<file path="src/rtl/riscv_cache_biu_fill_if.sv">
// BIU burst-read interface between the line-fill engine (master) and the bus
// interface unit (slave).
//   biu_req    master->slave  address phase request
//   biu_adr    master->slave  burst start address, XLEN-word aligned
//   biu_len    master->slave  burst length minus one
//   biu_ack    slave->master  address phase accepted
//   biu_d      slave->master  read data beat
//   biu_d_ack  slave->master  biu_d valid
//   biu_err    slave->master  bus error (address or data phase)
interface riscv_cache_biu_fill_if #(
  parameter int unsigned XLEN = 32,
  parameter int unsigned PLEN = 32
);
  logic            biu_req;
  logic [PLEN-1:0] biu_adr;
  logic [7:0]      biu_len;
  logic            biu_ack;
  logic [XLEN-1:0] biu_d;
  logic            biu_d_ack;
  logic            biu_err;

  modport master (
    output biu_req, biu_adr, biu_len,
    input  biu_ack, biu_d, biu_d_ack, biu_err
  );

  modport slave (
    input  biu_req, biu_adr, biu_len,
    output biu_ack, biu_d, biu_d_ack, biu_err
  );
endinterface

</file>
<file path="src/rtl/riscv_cache_biu_fill.sv">
// Cache line-fill engine. On a fill request it issues one wrapping burst that
// starts at the missed word, assembles the XLEN-wide beats into a BLK_BITS line,
// forwards the critical word early and pulses line_ack_o / line_err_o on
// completion / bus error.
// Ports:
//   clk_i, rst_i               clock, synchronous active-high reset
//   fill_req_i, fill_adr_i     fill request and miss byte address (IDLE only)
//   fill_busy_o                engine not idle
//   biu                        burst-read bus (master side)
//   line_o, line_ack_o         assembled line and its one-cycle valid pulse
//   line_err_o                 one-cycle pulse: fill aborted by bus error
//   cword_o, cword_vld_o       critical word and its one-cycle valid pulse
module riscv_cache_biu_fill #(
  parameter int unsigned XLEN     = 32,
  parameter int unsigned PLEN     = 32,
  parameter int unsigned BLK_BITS = 128
) (
  input  logic                          clk_i,
  input  logic                          rst_i,
  input  logic                          fill_req_i,
  input  logic [PLEN-1:0]               fill_adr_i,
  output logic                          fill_busy_o,
  riscv_cache_biu_fill_if.master        biu,
  output logic [BLK_BITS-1:0]           line_o,
  output logic                          line_ack_o,
  output logic                          line_err_o,
  output logic [XLEN-1:0]               cword_o,
  output logic                          cword_vld_o
);

  localparam int unsigned BEATS = BLK_BITS / XLEN;
  localparam int unsigned OffW  = $clog2(XLEN / 8);
  // Keep index/count at least one bit wide so BEATS=1 still elaborates.
  localparam int unsigned IdxW  = (BEATS > 1) ? $clog2(BEATS) : 1;
  localparam logic [PLEN-1:0] AdrMask = PLEN'((64'd1 << OffW) - 64'd1);
  localparam logic [IdxW-1:0] LastCnt = IdxW'(BEATS - 1);

  typedef enum logic [2:0] {StIdle, StAddr, StData, StDone, StErr} state_e;

  state_e              state_q, state_d;
  logic [PLEN-1:0]     adr_q, adr_d;
  logic [IdxW-1:0]     widx_q, widx_d;
  logic [IdxW-1:0]     cnt_q, cnt_d;
  logic [BLK_BITS-1:0] line_q, line_d;
  logic [XLEN-1:0]     cword_q, cword_d;
  logic                cword_vld_q, cword_vld_d;
  logic                beat;

  always_comb begin
    state_d     = state_q;
    adr_d       = adr_q;
    widx_d      = widx_q;
    cnt_d       = cnt_q;
    line_d      = line_q;
    cword_d     = cword_q;
    cword_vld_d = 1'b0;
    beat        = 1'b0;

    unique case (state_q)
      StIdle: begin
        if (fill_req_i) begin
          state_d = StAddr;
          adr_d   = fill_adr_i & ~AdrMask;
          widx_d  = (BEATS > 1) ? fill_adr_i[OffW +: IdxW] : '0;
          cnt_d   = '0;
        end
      end
      StAddr: begin
        if (biu.biu_err) begin
          state_d = StErr;
        end else if (biu.biu_ack) begin
          state_d = StData;
          // Data may already arrive alongside the address acknowledge.
          beat    = biu.biu_d_ack;
        end
      end
      StData: begin
        if (biu.biu_err) begin
          state_d = StErr;
        end else begin
          beat = biu.biu_d_ack;
        end
      end
      StDone:  state_d = StIdle;
      StErr:   state_d = StIdle;
      default: state_d = StIdle;
    endcase

    if (beat) begin
      for (int unsigned i = 0; i < BEATS; i++) begin
        if (widx_q == IdxW'(i)) line_d[i*XLEN +: XLEN] = biu.biu_d;
      end
      widx_d = (BEATS > 1) ? widx_q + 1'b1 : '0;
      if (cnt_q == '0) begin
        cword_d     = biu.biu_d;
        cword_vld_d = 1'b1;
      end
      if (cnt_q == LastCnt) begin
        cnt_d   = '0;
        state_d = StDone;
      end else begin
        cnt_d = cnt_q + 1'b1;
      end
    end
  end

  always_ff @(posedge clk_i) begin
    if (rst_i) begin
      state_q     <= StIdle;
      adr_q       <= '0;
      widx_q      <= '0;
      cnt_q       <= '0;
      line_q      <= '0;
      cword_q     <= '0;
      cword_vld_q <= 1'b0;
    end else begin
      state_q     <= state_d;
      adr_q       <= adr_d;
      widx_q      <= widx_d;
      cnt_q       <= cnt_d;
      line_q      <= line_d;
      cword_q     <= cword_d;
      cword_vld_q <= cword_vld_d;
    end
  end

  // Every output is a decode of registered state only.
  assign fill_busy_o = (state_q != StIdle);
  assign biu.biu_req = (state_q == StAddr);
  assign biu.biu_adr = adr_q;
  assign biu.biu_len = (state_q == StAddr) ? 8'(BEATS - 1) : 8'd0;
  assign line_o      = line_q;
  assign line_ack_o  = (state_q == StDone);
  assign line_err_o  = (state_q == StErr);
  assign cword_o     = cword_q;
  assign cword_vld_o = cword_vld_q;

endmodule

</file>
<file path="src/flat_wrapper.sv">
// flat-port wrapper written by rule: the top's interface ports become plain ports
module riscv_cache_biu_fill_flat 
#(
  parameter int unsigned XLEN     = 32,
  parameter int unsigned PLEN     = 32,
  parameter int unsigned BLK_BITS = 128
)
  (clk_i, rst_i, fill_req_i, fill_adr_i, fill_busy_o, line_o, line_ack_o, line_err_o, cword_o, cword_vld_o, biu_biu_req, biu_biu_adr, biu_biu_len, biu_biu_ack, biu_biu_d, biu_biu_d_ack, biu_biu_err);
  riscv_cache_biu_fill_if #(.XLEN(XLEN), .PLEN(PLEN)) biu_i ();
  input  logic clk_i;
  input  logic rst_i;
  input  logic fill_req_i;
  input  logic [PLEN-1:0] fill_adr_i;
  output logic fill_busy_o;
  output logic [BLK_BITS-1:0] line_o;
  output logic line_ack_o;
  output logic line_err_o;
  output logic [XLEN-1:0] cword_o;
  output logic cword_vld_o;
  output wire logic [$bits(biu_i.biu_req)-1:0] biu_biu_req;
  output wire logic [$bits(biu_i.biu_adr)-1:0] biu_biu_adr;
  output wire logic [$bits(biu_i.biu_len)-1:0] biu_biu_len;
  input wire logic [$bits(biu_i.biu_ack)-1:0] biu_biu_ack;
  input wire logic [$bits(biu_i.biu_d)-1:0] biu_biu_d;
  input wire logic [$bits(biu_i.biu_d_ack)-1:0] biu_biu_d_ack;
  input wire logic [$bits(biu_i.biu_err)-1:0] biu_biu_err;
  assign biu_biu_req = biu_i.biu_req;
  assign biu_biu_adr = biu_i.biu_adr;
  assign biu_biu_len = biu_i.biu_len;
  assign biu_i.biu_ack = biu_biu_ack;
  assign biu_i.biu_d = biu_biu_d;
  assign biu_i.biu_d_ack = biu_biu_d_ack;
  assign biu_i.biu_err = biu_biu_err;
  riscv_cache_biu_fill #(.XLEN(XLEN), .PLEN(PLEN), .BLK_BITS(BLK_BITS)) u_core (.clk_i(clk_i), .rst_i(rst_i), .fill_req_i(fill_req_i), .fill_adr_i(fill_adr_i), .fill_busy_o(fill_busy_o), .biu(biu_i), .line_o(line_o), .line_ack_o(line_ack_o), .line_err_o(line_err_o), .cword_o(cword_o), .cword_vld_o(cword_vld_o));
endmodule
</file>
<file path="config.mk">
export PLATFORM = asap7
export DESIGN_NAME = riscv_cache_biu_fill_flat
export DESIGN_NICKNAME = d
export VERILOG_FILES = /design/src/rtl/riscv_cache_biu_fill_if.sv /design/src/rtl/riscv_cache_biu_fill.sv /design/src/flat_wrapper.sv
export SDC_FILE = /design/constraint.sdc
export NUM_CORES = 1
export LEC_CHECK = 0
export BUFFER_PORTS_ARGS = -buffer_cell BUFx2_ASAP7_75t_R
export CORE_ASPECT_RATIO = 0.6
export CORE_MARGIN = 1
export CORE_UTILIZATION = 30
export CORNER = BC
export CTS_BUF_LIST = BUFx4_ASAP7_75t_R
export CTS_CLUSTER_SIZE = 25
export DETAILED_ROUTE_END_ITERATION = 7
export GPL_ROUTABILITY_DRIVEN = 0
export PLACE_DENSITY = 0.56
export SLEW_MARGIN = 20
export SYNTH_ARGS = -nofsm -noshare
export SYNTH_HDL_FRONTEND = slang
export SYNTH_SLANG_ARGS = --single-unit
</file>
<file path="constraint.sdc">
# times in ps, capacitances in fF
create_clock -name clk_i -period 330 [get_ports clk_i]
set_input_delay 49.5 -clock clk_i [delete_from_list [all_inputs] [get_ports clk_i]]
set_output_delay 49.5 -clock clk_i [all_outputs]
set_load 1 [all_outputs]
</file>
<file path="asap7_excerpts/config.mk">
# From asap7/config.mk (excerpt)
# The design's config.mk overrides what is set with ?=.
export DONT_USE_CELLS          = *x1p*_ASAP7* *xp*_ASAP7*
export DONT_USE_CELLS          += SDF* ICG*
export IO_PLACER_H             ?= M4
export IO_PLACER_V             ?= M5
export PLACE_DENSITY ?= 0.60
export MIN_ROUTING_LAYER       ?= M2
export MIN_CLK_ROUTING_LAYER   ?= M4
export MAX_ROUTING_LAYER       ?= M7
</file>
<file path="asap7_excerpts/tech.lef">
# From asap7/lef/asap7_tech_1x_201209.lef (excerpt)
LAYER M1
  TYPE ROUTING ;
  DIRECTION VERTICAL ;
  PITCH 0.036 ;
  WIDTH 0.018 ;
END M1
LAYER M2
  TYPE ROUTING ;
  DIRECTION HORIZONTAL ;
  WIDTH 0.018 ;
  PITCH 0.045 0.036 ;
END M2
LAYER M3
  TYPE ROUTING ;
  DIRECTION VERTICAL ;
  PITCH 0.036 ;
  WIDTH 0.018 ;
END M3
LAYER M4
  TYPE ROUTING ;
  DIRECTION HORIZONTAL ;
  PITCH 0.048 ;
  WIDTH 0.024 ;
END M4
LAYER M5
  TYPE ROUTING ;
  DIRECTION VERTICAL ;
  PITCH 0.048 ;
  WIDTH 0.024 ;
END M5
LAYER M6
  TYPE ROUTING ;
  DIRECTION HORIZONTAL ;
  PITCH 0.064 ;
  WIDTH 0.032 ;
END M6
LAYER M7
  TYPE ROUTING ;
  DIRECTION VERTICAL ;
  PITCH 0.064 ;
  WIDTH 0.032 ;
  TYPE ROUTING ;
  DIRECTION VERTICAL ;
END M7
# From asap7/lef/asap7sc7p5t_28_R_1x_220121a.lef (excerpt)
SITE asap7sc7p5t
  CLASS CORE ;
  SIZE 0.054 BY 0.270 ;
END asap7sc7p5t
</file>
<file path="asap7_excerpts/setRC.tcl">
# From asap7/setRC.tcl (excerpt)
# Resistance in kohm and capacitance in fF, per um of wire. Final timing uses extracted values instead.
set_layer_rc -layer M2 -resistance 4.62311E-02 -capacitance 1.84542E-01
set_layer_rc -layer M3 -resistance 3.63251E-02 -capacitance 1.53955E-01
set_layer_rc -layer M4 -resistance 2.03083E-02 -capacitance 1.89434E-01
set_layer_rc -layer M5 -resistance 1.93005E-02 -capacitance 1.71593E-01
set_layer_rc -layer M6 -resistance 1.18619E-02 -capacitance 1.76146E-01
set_layer_rc -layer M7 -resistance 1.25311E-02 -capacitance 1.47030E-01
set_wire_rc -signal -resistance 3.23151E-02 -capacitance 1.73323E-01
set_wire_rc -clock -resistance 5.13971E-02 -capacitance 1.44549E-01
</file>
<file path="asap7_excerpts/cells.lib">
/* Excerpt of the cell library that the flow read, with its values unchanged. Cells: for some kinds
   of gate, the type with the most total area after synthesis of run 1. Some cells of the worst
   setup path after layout of run 1 are included. Delay tables are given for some arcs of that path,
   cut to the rows and columns near its slews and loads. All files have the units and conditions of
   the first. Everything else is left out. */
/* asap7/lib/NLDM/asap7sc7p5t_INVBUF_RVT_FF_nldm_220122.lib.gz */
library (asap7sc7p5t_INVBUF_RVT_FF_nldm_211120) {
  delay_model : table_lookup;
  capacitive_load_unit (1,ff);
  leakage_power_unit : "1pW";
  time_unit : "1ps";
  voltage_unit : "1V";
  nom_temperature : 0;
  nom_voltage : 0.77;
  operating_conditions (PVT_0P77V_0C) {
    process : 1;
    temperature : 0;
    voltage : 0.77;
  }
  lu_table_template (delay_template_7x7_x1) {
    variable_1 : input_net_transition;
    variable_2 : total_output_net_capacitance;
  }
  cell (INVx1_ASAP7_75t_R) {
    area : 0.04374;
    leakage_power () {
      value : 32.6162;
    }
    pin (Y) {
      direction : output;
      function : "!A";
      max_capacitance : 46.08;
    }
    pin (A) {
      direction : input;
      capacitance : 0.683716;
    }
  }
  cell (INVx3_ASAP7_75t_R) {
    area : 0.0729;
    pin (Y) {
      direction : output;
      function : "!A";
      max_capacitance : 92.16;
      timing () {
        related_pin : "A";
        timing_sense : negative_unate;
        timing_type : combinational;
        cell_fall (delay_template_7x7_x1) {
          index_1 ("40, 80");
          index_2 ("2.88, 5.76");
          values ( \
            "10.3766, 14.8628", \
            "12.9761, 18.9832" \
          );
        }
      }
    }
    pin (A) {
      direction : input;
      capacitance : 1.95945;
    }
  }
}
/* asap7/lib/NLDM/asap7sc7p5t_OA_RVT_FF_nldm_211120.lib.gz */
library (asap7sc7p5t_OA_RVT_FF_nldm_211120) {
  lu_table_template (delay_template_7x7_x1) {
    variable_1 : input_net_transition;
    variable_2 : total_output_net_capacitance;
  }
  cell (OA211x2_ASAP7_75t_R) {
    area : 0.11664;
    leakage_power () {
      value : 109.87;
    }
    pin (Y) {
      direction : output;
      function : "(A1 * B * C) + (A2 * B * C)";
      max_capacitance : 92.16;
      timing () {
        related_pin : "A2";
        timing_sense : positive_unate;
        timing_type : combinational;
        cell_rise (delay_template_7x7_x1) {
          index_1 ("80, 160");
          index_2 ("1.44, 2.88, 5.76");
          values ( \
            "32.6219, 35.5712, 40.3539", \
            "39.4536, 42.5448, 47.4759" \
          );
        }
      }
    }
    pin (A1) {
      direction : input;
      capacitance : 0.541166;
    }
    pin (A2) {
      direction : input;
      capacitance : 0.570419;
    }
    pin (B) {
      direction : input;
      capacitance : 0.437017;
    }
    pin (C) {
      direction : input;
      capacitance : 0.447261;
    }
  }
  cell (OA21x2_ASAP7_75t_R) {
    area : 0.10206;
    pin (Y) {
      direction : output;
      function : "(A1 * B) + (A2 * B)";
      max_capacitance : 92.16;
      timing () {
        related_pin : "A2";
        timing_sense : positive_unate;
        timing_type : combinational;
        cell_fall (delay_template_7x7_x1) {
          index_1 ("5, 10");
          index_2 ("11.52, 23.04");
          values ( \
            "30.7403, 44.3639", \
            "32.0861, 45.7278" \
          );
        }
      }
    }
    pin (A1) {
      direction : input;
      capacitance : 0.618357;
    }
    pin (A2) {
      direction : input;
      capacitance : 0.64849;
    }
    pin (B) {
      direction : input;
      capacitance : 0.636321;
    }
  }
}
/* asap7/lib/NLDM/asap7sc7p5t_SIMPLE_RVT_FF_nldm_211120.lib.gz */
library (asap7sc7p5t_SIMPLE_RVT_FF_nldm_250407) {
  lu_table_template (delay_template_7x7) {
    variable_1 : input_net_transition;
    variable_2 : total_output_net_capacitance;
  }
  cell (AND3x4_ASAP7_75t_R) {
    area : 0.20412;
    pin (Y) {
      direction : output;
      function : "(A * B * C)";
      max_capacitance : 184.32;
      timing () {
        related_pin : "A";
        timing_sense : positive_unate;
        timing_type : combinational;
        cell_fall (delay_template_7x7) {
          index_1 ("10, 20");
          index_2 ("2.88, 5.76");
          values ( \
            "18.6699, 21.1227", \
            "21.9966, 24.4454" \
          );
        }
      }
    }
    pin (A) {
      direction : input;
      capacitance : 1.08526;
    }
    pin (B) {
      direction : input;
      capacitance : 1.04071;
    }
    pin (C) {
      direction : input;
      capacitance : 1.07619;
    }
  }
  cell (NAND2x2_ASAP7_75t_R) {
    area : 0.1458;
    pin (Y) {
      direction : output;
      function : "(!A) + (!B)";
      max_capacitance : 92.16;
      timing () {
        related_pin : "A";
        timing_sense : negative_unate;
        timing_type : combinational;
        cell_rise (delay_template_7x7) {
          index_1 ("40, 80");
          index_2 ("23.04, 46.08");
          values ( \
            "48.88, 79.4439", \
            "62.9085, 93.5507" \
          );
        }
      }
    }
    pin (A) {
      direction : input;
      capacitance : 2.09909;
    }
    pin (B) {
      direction : input;
      capacitance : 2.22176;
    }
  }
}
/* asap7/lib/NLDM/asap7sc7p5t_SEQ_RVT_FF_nldm_220123.lib */
library (asap7sc7p5t_SEQ_RVT_FF_nldm_220123) {
  lu_table_template (delay_template_7x7) {
    variable_1 : input_net_transition;
    variable_2 : total_output_net_capacitance;
  }
  cell (DFFHQNx1_ASAP7_75t_R) {
    area : 0.2916;
    leakage_power () {
      value : 150.698;
    }
    pin (QN) {
      direction : output;
      function : "IQN";
      max_capacitance : 46.08;
      timing () {
        related_pin : "CLK";
        timing_sense : non_unate;
        timing_type : rising_edge;
        cell_rise (delay_template_7x7) {
          index_1 ("20, 40");
          index_2 ("5.76, 11.52");
          values ( \
            "55.7888, 71.7458", \
            "59.4977, 75.4545" \
          );
        }
      }
    }
    pin (CLK) {
      direction : input;
      capacitance : 0.52201;
    }
    pin (D) {
      direction : input;
      capacitance : 0.62135;
    }
    ff (IQN,IQNN) {
      clocked_on : "CLK";
      next_state : "!D";
    }
  }
}
</file>
# Cells and area after synthesis of run 1, for the excerpt's cell types
[synth_cells_by_type] lib_cell="DFFHQNx1" n=198 area_um2=57.737
[synth_cells_by_type] lib_cell="OA211x2" n=192 area_um2=22.395
[synth_cells_by_type] lib_cell="INVx1" n=201 area_um2=8.792
[synth_cells_by_type] lib_cell="OA21x2" n=3 area_um2=0.306
[synth_cells_by_type] lib_cell="NAND2x2" n=2 area_um2=0.292
[synth_cells_by_type] lib_cell="AND3x4" n=1 area_um2=0.204
[synth_cells_by_type] lib_cell="INVx3" n=1 area_um2=0.073
[synth_cells_by_type] lib_cell="other types (24)" n=310 area_um2=28.110
[synth_cells_by_type] lib_cell="all cells" n=908 area_um2=117.908

# Worst setup path after layout of run 1, arc by arc
# Extracted parasitics: loads include the wires, and delays are computed at the effective capacitance, not at the whole load.
[layout_path_start] kind="register -> register" launch_clock_arrival_ps=59.7
[layout_arcs] lib_cell="DFFHQNx1" pins="CLK -> QN" edges="rise -> rise" input_wire_delay_ps=0.0 input_transition_ps=24.5 fanout=8 load_cap_fF=7.61 cell_delay_ps=61.4 out_arrival_ps=121.1
[layout_arcs] lib_cell="INVx3" pins="A -> Y" edges="rise -> fall" input_wire_delay_ps=0.6 input_transition_ps=54.2 fanout=4 load_cap_fF=3.36 cell_delay_ps=12.0 out_arrival_ps=133.8
[layout_arcs] lib_cell="AND3x4" pins="A -> Y" edges="fall -> fall" input_wire_delay_ps=0.2 input_transition_ps=16.3 fanout=3 load_cap_fF=2.62 cell_delay_ps=20.5 out_arrival_ps=154.5
[layout_arcs] lib_cell="OA21x2" pins="A2 -> Y" edges="fall -> fall" input_wire_delay_ps=0.3 input_transition_ps=9.3 fanout=18 load_cap_fF=18.10 cell_delay_ps=37.3 out_arrival_ps=192.1
[layout_arcs] lib_cell="NAND2x2" pins="A -> Y" edges="fall -> rise" input_wire_delay_ps=5.2 input_transition_ps=55.4 fanout=32 load_cap_fF=30.28 cell_delay_ps=60.1 out_arrival_ps=257.5
[layout_arcs] lib_cell="OA211x2" pins="A2 -> Y" edges="rise -> rise" input_wire_delay_ps=12.7 input_transition_ps=113.5 fanout=1 load_cap_fF=0.73 cell_delay_ps=34.0 out_arrival_ps=304.1
[layout_capture] t_arrival_ps=304.2 t_required_ps=381.2 path_slack_ps=77.1

==> results of run 1 <==
## metal layers
metal / vias to the layer above / global-route usage [%] / routed length, um
M3: 564 / 13.70 / 1332
M5: 2 / 2.808 / 177
M7: - / 0 / 0
M1: 3408 / - / -
M6: 0 / 0 / 0
M2: 4849 / 19.21 / 1389
M4: 209 / 3.712 / 314
## Yosys cell counts (all sizes together)
cell type and number:
AOI21 1, XOR2 1, AND2 5, AND4 2, AO33 1, AO211 2
OR4 1, BUF 83, AOI211 1, INV 203, AOI22 1, AO21 98
NOR2 2, OAI21 1, NAND2 70, OA21 3, AO22 1, OR3 3
AND3 8, TIELO 1, DFFHQN 198, OR2 30, OA211 192
## power by group through the flow
| stage | Clock, mW | Sequential [mW] | Combinational [mW] |
|---|---|---|---|
| 4_1_cts | 0.514 | 0.944 | 0.182 |
| 3_3_place_gp | 0 | 0.980 | 0.180 |
| 5_1_grt | 0.540 | 0.945 | 0.190 |
| 6_report | 0.504 | 0.944 | 0.181 |
| 2_1_floorplan | 0 | 0.979 | 0.121 |
| 3_5_place_dp | 0 | 0.980 | 0.181 |
## cell type report
class                      count  area [sq um]  area share, %
tap                          141         4.112          2.952
timing repair buffer         282         21.07          15.13
tie                            8        0.3499         0.2512
inverter                     203         8.952          6.427
multi-input combinational    423         43.59          31.30
sequential                   198         57.74          41.45
clock buffer                  17         1.735          1.246
clock inverter                15         1.735          1.246
## stage by stage
step	utilization [%]	setup slack, ps	cells
after floorplan	-	143.9	915
after global placement	35.11	82.48	1252
after detailed placement	35.11	79.42	1252
after CTS	36.07	79.29	1287
after global routing	36.07	67.06	1287
final	36.07	77.08	1287
## sequential cells by signal, indices dropped and copies added, names as in the netlist
name,flops
u_core.biu.biu_adr,30
u_core.cnt_q,2
u_core.cword_o,32
u_core.state_q,3
u_core.line_o,128
u_core.widx_q,2
u_core.cword_vld_o,1
## kinds of logic (layout without fill, tap and decap cells)
logic type	Yosys count	in the layout	share of synthesized area, %
buffers and inverters	286	517	14.02
AND/OR/NAND/NOR	121	121	9.212
XOR/XNOR	1	1	0.1360
AO/OA/AOI/OAI	301	301	27.62
other	1	8	0.03710
flip-flops	198	198	48.97
## worst min-delay path: stages
cell and delay [ps]:
BUFx2_ASAP7_75t_R 11, BUFx2_ASAP7_75t_R 16, AOI211x1_ASAP7_75t_R 7
## worst max path at each step
stage,depth (start not counted),slack (ps),to
after CTS,7,79,u_core.widx_q[1]
final,5,77,u_core.line_o[44]
after global placement,7,82,u_core.line_o[93]
after floorplan,8,144,u_core.line_o[68]
after global routing,5,67,u_core.line_o[38]
after detailed placement,5,79,u_core.line_o[38]
==> load_flow_metrics.sql, run 1 <==
INSERT INTO impl_metrics (metric_group, metric, value, unit) VALUES
('pwr', 'cellLeakagePower', '93.90', 'nW'),
('sta', 'setup_viol_count_final', '0', ''),
('yosys', 'seq_area_frac_synth', '48.97', '%'),
('yosys', 'post-synth-top-area-cell', 'DFFHQNx1_ASAP7_75t_R', ''),
('sta', 'unrepaired_setup_endpoints_after_global_routing', 'no', ''),
('sta', 'max_slew.worst_pin.slew', '217.2', 'ps'),
('cts', 'clk_transition_reported_paths', '25', 'ps'),
('final_layout', 'fill_cells', '1942', ''),
('sta', 'worst_clock_skew', '4.650', 'ps'),
('sta', 'finalCritPeriodShare', '76.64', '%'),
('final_layout', 'drive_above_1_share', '48.34', '%'),
('drt', 'finalWirelength', '3214', 'um'),
('worst_setup_path', 'worst_ep_required_time', '381', 'ps'),
('min_path', 'worst_hold_path.endpoint', 'u_core.state_q[1]', ''),
('yosys', 'synth_seq_cells', '198', ''),
('drt', 'drt-vias-per-instance', '7.018', ''),
('run', 'max-cap-violations', '0', ''),
('floorplan', 'fp.coreArea', '386.2', 'sq um'),
('worst_setup_path', 'timing.reg2reg.setup_slack', '77', 'ps'),
('sta', 'final_max_slew_viol_count', '0', ''),
('global_routing', 'first_pass_grt_wire_length', '4712', 'um'),
('sta', 'layout_min_cycle_time', '252.9', 'ps'),
('pwr', 'power_per_cell_area', '11690', 'nW/um^2'),
('global_routing', 'overflow', '0', ''),
('drt', 'drt_first_iter_violations', '218', ''),
('yosys', 'synth_largest_type_area_fraction', '48.97', '%'),
('sta', 'whs', '10.76', 'ps'),
('min_path', 'hold_start', 'rst_i', ''),
('drt', 'final_antenna_net_count', '0', ''),
('pwr', 'power.net_switching', '0.4535', 'mW'),
('pwr', 'finalPower', '1.628', 'mW'),
('worst_setup_path', 'critical_path.max_fanout', '32', ''),
('drt', 'firstDrtPassIters', '4', ''),
('pwr', 'cellInternalPower', '1.175', 'mW'),
('sta', 'setup_total_negative_slack', '0', 'ps'),
('yosys', 'synth_warnings', '1', ''),
('worst_setup_path', 'worst-setup-path-type', 'flop to flop', ''),
('pwr', 'p_clk_share', '31.0', '%'),
('floorplan', 'total_die_area', '478.9', 'sq um'),
('yosys', 'synthesis.instances', '908', ''),
('min_path', 'min_path_type', 'input pin to flop', ''),
('place', 'post_dp_hpwl', '2197', 'um'),
('yosys', 'post_synth_num_cell_types', '31', ''),
('cts', 'tritoncts_num_sinks', '198', ''),
('outcome', 'outcome', 'complete, no violations', ''),
('pwr', 'sequentialPowerShare', '58.0', '%'),
('min_path', 'whs_path_depth', '3', ''),
('place', 'buffer_ports.inserted', '264', ''),
('pwr', 'power.ir.vdd_worst', '3492', 'uV'),
('yosys', 'avgSynthCellArea', '0.1299', 'sq um'),
('global_routing', 'grt_util_all_layers', '7.964', '%'),
('floorplan', 'start_util', '30.53', '%'),
('cts', 'worst_skew_pair.late_latency', '60', 'ps'),
('final_layout', 'area_growth', '18.13', '%'),
('final_layout', 'finish.net_count', '1203', ''),
('worst_setup_path', 'ff2ff_path_depth', '5', ''),
('sta', 'timing.slew.headroom', '32.13', '%'),
('worst_setup_path', 'cp_cell_sequence', 'INVx3 -> AND3x4 -> OA21x2 -> NAND2x2 -> OA211x2', ''),
('final_layout', 'antenna_cell_count', '0', ''),
('floorplan', 'num_io_pins', '275', ''),
('cts', 'root_buffer', 'BUFx4_ASAP7_75t_R', ''),
('yosys', 'synthesis.area', '117.9', 'sq um'),
('worst_setup_path', 'cp_slowest_stage_delay', '61', 'ps'),
('worst_setup_path', 'critical_path.startpoint_type', 'flop', ''),
('cts', 'post_cts.resized_instances', '0', ''),
('worst_setup_path', 'startpoint', 'u_core.state_q[0]', ''),
('worst_setup_path', 'timing.critical_path.buf_inv', '1', ''),
('worst_setup_path', 'rr_endpoint', 'u_core.line_o[44]', ''),
('global_routing', 'grt_start_max_net_pins', '99', ''),
('floorplan', 'floorplan.die.width', '27.59', 'um'),
('floorplan', 'floorplan.die.height', '17.36', 'um');
(Power assumes the default switching activity.)
==> run 2, diff against run 1 <==
==> constraint.sdc (replaced) <==
# times in ps, capacitances in fF
create_clock -name clk_i -period 260 [get_ports clk_i]
set_input_delay 39 -clock clk_i [delete_from_list [all_inputs] [get_ports clk_i]]
set_output_delay 39 -clock clk_i [all_outputs]
set_load 1 [all_outputs]
==> run 2 against run 1 <==
  * Fmax is 12% higher
  * Critical path depth stayed put
  * Critical endpoint is now u_core.line_o[111]
  * Global-route usage hardly changed
  * Clock power is 23% higher
  * Routed wire length is 0.40% lower
  * Combinational power is 33% higher
  * Via count is 0.71% higher
==> load_flow_metrics.sql, run 2 (synthesis gave the netlist of run 1 again) <==
INSERT INTO impl_metrics (metric_group, metric, value, unit) VALUES
('outcome', 'outcome', 'complete, no violations', ''),
('place', 'buffer_ports.inserted', '264', ''),
('floorplan', 'start_util', '30.53', '%'),
('cts', 'root_buffer', 'BUFx4_ASAP7_75t_R', ''),
('worst_setup_path', 'worst_ep_required_time', '309', 'ps'),
('sta', 'whs', '5.898', 'ps'),
('global_routing', 'grt_util_all_layers', '8.012', '%'),
('pwr', 'power_per_cell_area', '14430', 'nW/um^2'),
('final_layout', 'area_growth', '20.93', '%'),
('final_layout', 'finalNonFillerCells', '1330', ''),
('sta', 'final_hold_viol_count', '0', ''),
('worst_setup_path', 'crit_arrival', '275', 'ps'),
('min_path', 'min_path_type', 'input pin to flop', ''),
('sta', 'worst_clock_skew', '5.653', 'ps'),
('sta', 'unrepaired_setup_endpoints_after_global_routing', 'no', ''),
('run', 'max-cap-violations', '0', ''),
('place', 'place.detailed.instances', '1265', ''),
('pwr', 'power.ir.vdd_worst', '4051', 'uV'),
('final_layout', 'mostFrequentLayoutCell', 'BUFx2_ASAP7_75t_R', ''),
('floorplan', 'fp.coreArea', '386.2', 'sq um'),
('global_routing', 'first_pass_grt_wire_length', '4774', 'um'),
('cts', 'numCtsBuffers', '17', ''),
('sta', 'fin_ws', '33.84', 'ps'),
('cts', 'worst_skew_pair.late_latency', '60', 'ps'),
('cts', 'post_cts.resized_instances', '0', ''),
('pwr', 'finalPower', '2.057', 'mW'),
('floorplan', 'floorplan.die.height', '17.36', 'um'),
('final_layout', 'finish.net_count', '1247', ''),
('worst_setup_path', 'timing.reg2reg.setup_slack', '34', 'ps'),
('pwr', 'cellLeakagePower', '96.65', 'nW'),
('floorplan', 'placement_rows', '56', ''),
('drt', 'drt_first_iter_violations', '184', ''),
('cts', 'cts_max_level', '4', ''),
('sta', 'finalCritPeriodShare', '86.98', '%'),
('cts', 'clk_transition_reported_paths', '25', 'ps'),
('sta', 'max_slew.worst_pin.slew', '97.84', 'ps'),
('drt', 'final_antenna_net_count', '0', ''),
('drt', 'drt-vias-per-instance', '6.839', ''),
('place', 'post_dp_hpwl', '2288', 'um'),
('floorplan', 'total_die_area', '478.9', 'sq um'),
('global_routing', 'first_global_vias', '8499', ''),
('drt', 'firstDrtPassIters', '3', ''),
('sta', 'setup_viol_count_final', '0', ''),
('sta', 'final_max_slew_viol_count', '0', ''),
('place', 'dpl_worst_slack', '33.92', 'ps'),
('global_routing', 'overflow', '0', ''),
('floorplan', 'num_io_pins', '275', ''),
('cts', 'tritoncts_num_sinks', '198', ''),
('final_layout', 'fill_cells', '1881', ''),
('worst_setup_path', 'critical_path.startpoint_type', 'flop', ''),
('final_layout', 'drive_above_1_share', '50.21', '%'),
('drt', 'drcViolationCount', '0', ''),
('final_layout', 'antenna_cell_count', '0', ''),
('drt', 'wl_per_cell', '2.407', 'um'),
('cts', 'tritoncts', 'built', ''),
('drt', 'route.vias.total', '9096', ''),
('sta', 'layout_min_cycle_time', '226.2', 'ps'),
('sta', 'setup_total_negative_slack', '0', 'ps'),
('sta', 'achievable-frequency', '4.422', 'GHz'),
('floorplan', 'floorplan.die.width', '27.59', 'um'),
('worst_setup_path', 'critical_path.max_fanout', '32', ''),
('drt', 'finalWirelength', '3201', 'um'),
('sta', 'timing.slew.headroom', '69.42', '%'),
('final_layout', 'most_frequent_cells_in_the_layout', 'BUFx2_ASAP7_75t_R (298), INVx1_ASAP7_75t_R (200), DFFHQNx1_ASAP7_75t_R (198)', ''),
('final_layout', 'largest_register_ff_count', '128', ''),
('cts', 'cts_max_path_buffers', '2', ''),
('global_routing', 'grt_start_max_net_pins', '44', ''),
('worst_setup_path', 'worst-setup-path-type', 'flop to flop', ''),
('worst_setup_path', 'critical_path.endpoint_type', 'flop', '');
## run 2: cell types whose count changed in the layout (fill, tap and decap cells not counted), sizes merged
cell,change
BUF,+46
INV,-3
## run 2: final timing paths
| check | start | end | depth (start not counted) |
|---|---|---|---|
| worst max-delay path | u_core.state_q[0] | u_core.line_o[111] | 5 |
| worst min-delay path | biu_biu_d[0] | u_core.line_o[96] | 2 |
| worst max register to register | u_core.state_q[0] | u_core.line_o[111] | 5 |
| worst min register to register | u_core.state_q[2] | u_core.state_q[2] | 1 |
## run 2: per-stage QoR
stage          cell area (sq um)  utilization [%]
6_report                   142.6            36.92
3_3_place_gp               136.8            35.42
2_1_floorplan              118.2                -
4_1_cts                    141.7            36.70
3_5_place_dp               136.8            35.42
5_1_grt                    142.6            36.92
## run 2: area by class of cell
type	count	area (sq um)	share of cell area (%)
well taps	141	4.112	2.883
flip-flops and latches	198	57.74	40.49
clock inverters	12	1.385	0.9714
repair buffers	326	24.52	17.20
clock buffers	19	1.939	1.360
tie cells	8	0.3499	0.2454
inverters	203	8.952	6.278
multi-input cells	423	43.59	30.57
## run 2: what timing repair did
item | 4_1_cts | 5_1_grt
hold endpoints to repair | 74 | 36
setup buffers | 0 | 0
hold buffers | 22 | 12
## run 2: power by group
group	switching (mW)	internal [mW]	total, mW
registers	0.0136	1.18	1.20
logic	0.120	0.120	0.240
clock network	0.418	0.201	0.619
total	0.552	1.51	2.06
## run 2: critical path, stage by stage, from the launching register on
cell and delay, ps:
DFFHQNx1_ASAP7_75t_R 61, INVx3_ASAP7_75t_R 12, AND3x4_ASAP7_75t_R 21, OA21x2_ASAP7_75t_R 30, NAND2x2_ASAP7_75t_R 49, OA211x2_ASAP7_75t_R 33
## run 2: metal layers
| metal | routed length (um) | global-route usage (%) | share of wire (%) |
|---|---|---|---|
| M2 | 1369 | 19.19 | 43 |
| M3 | 1362 | 14.06 | 43 |
| M4 | 295 | 3.527 | 9.2 |
| M5 | 173 | 2.833 | 5.4 |
| M6 | 0 | 0 | 0 |
| M7 | 0 | 0 | 0 |
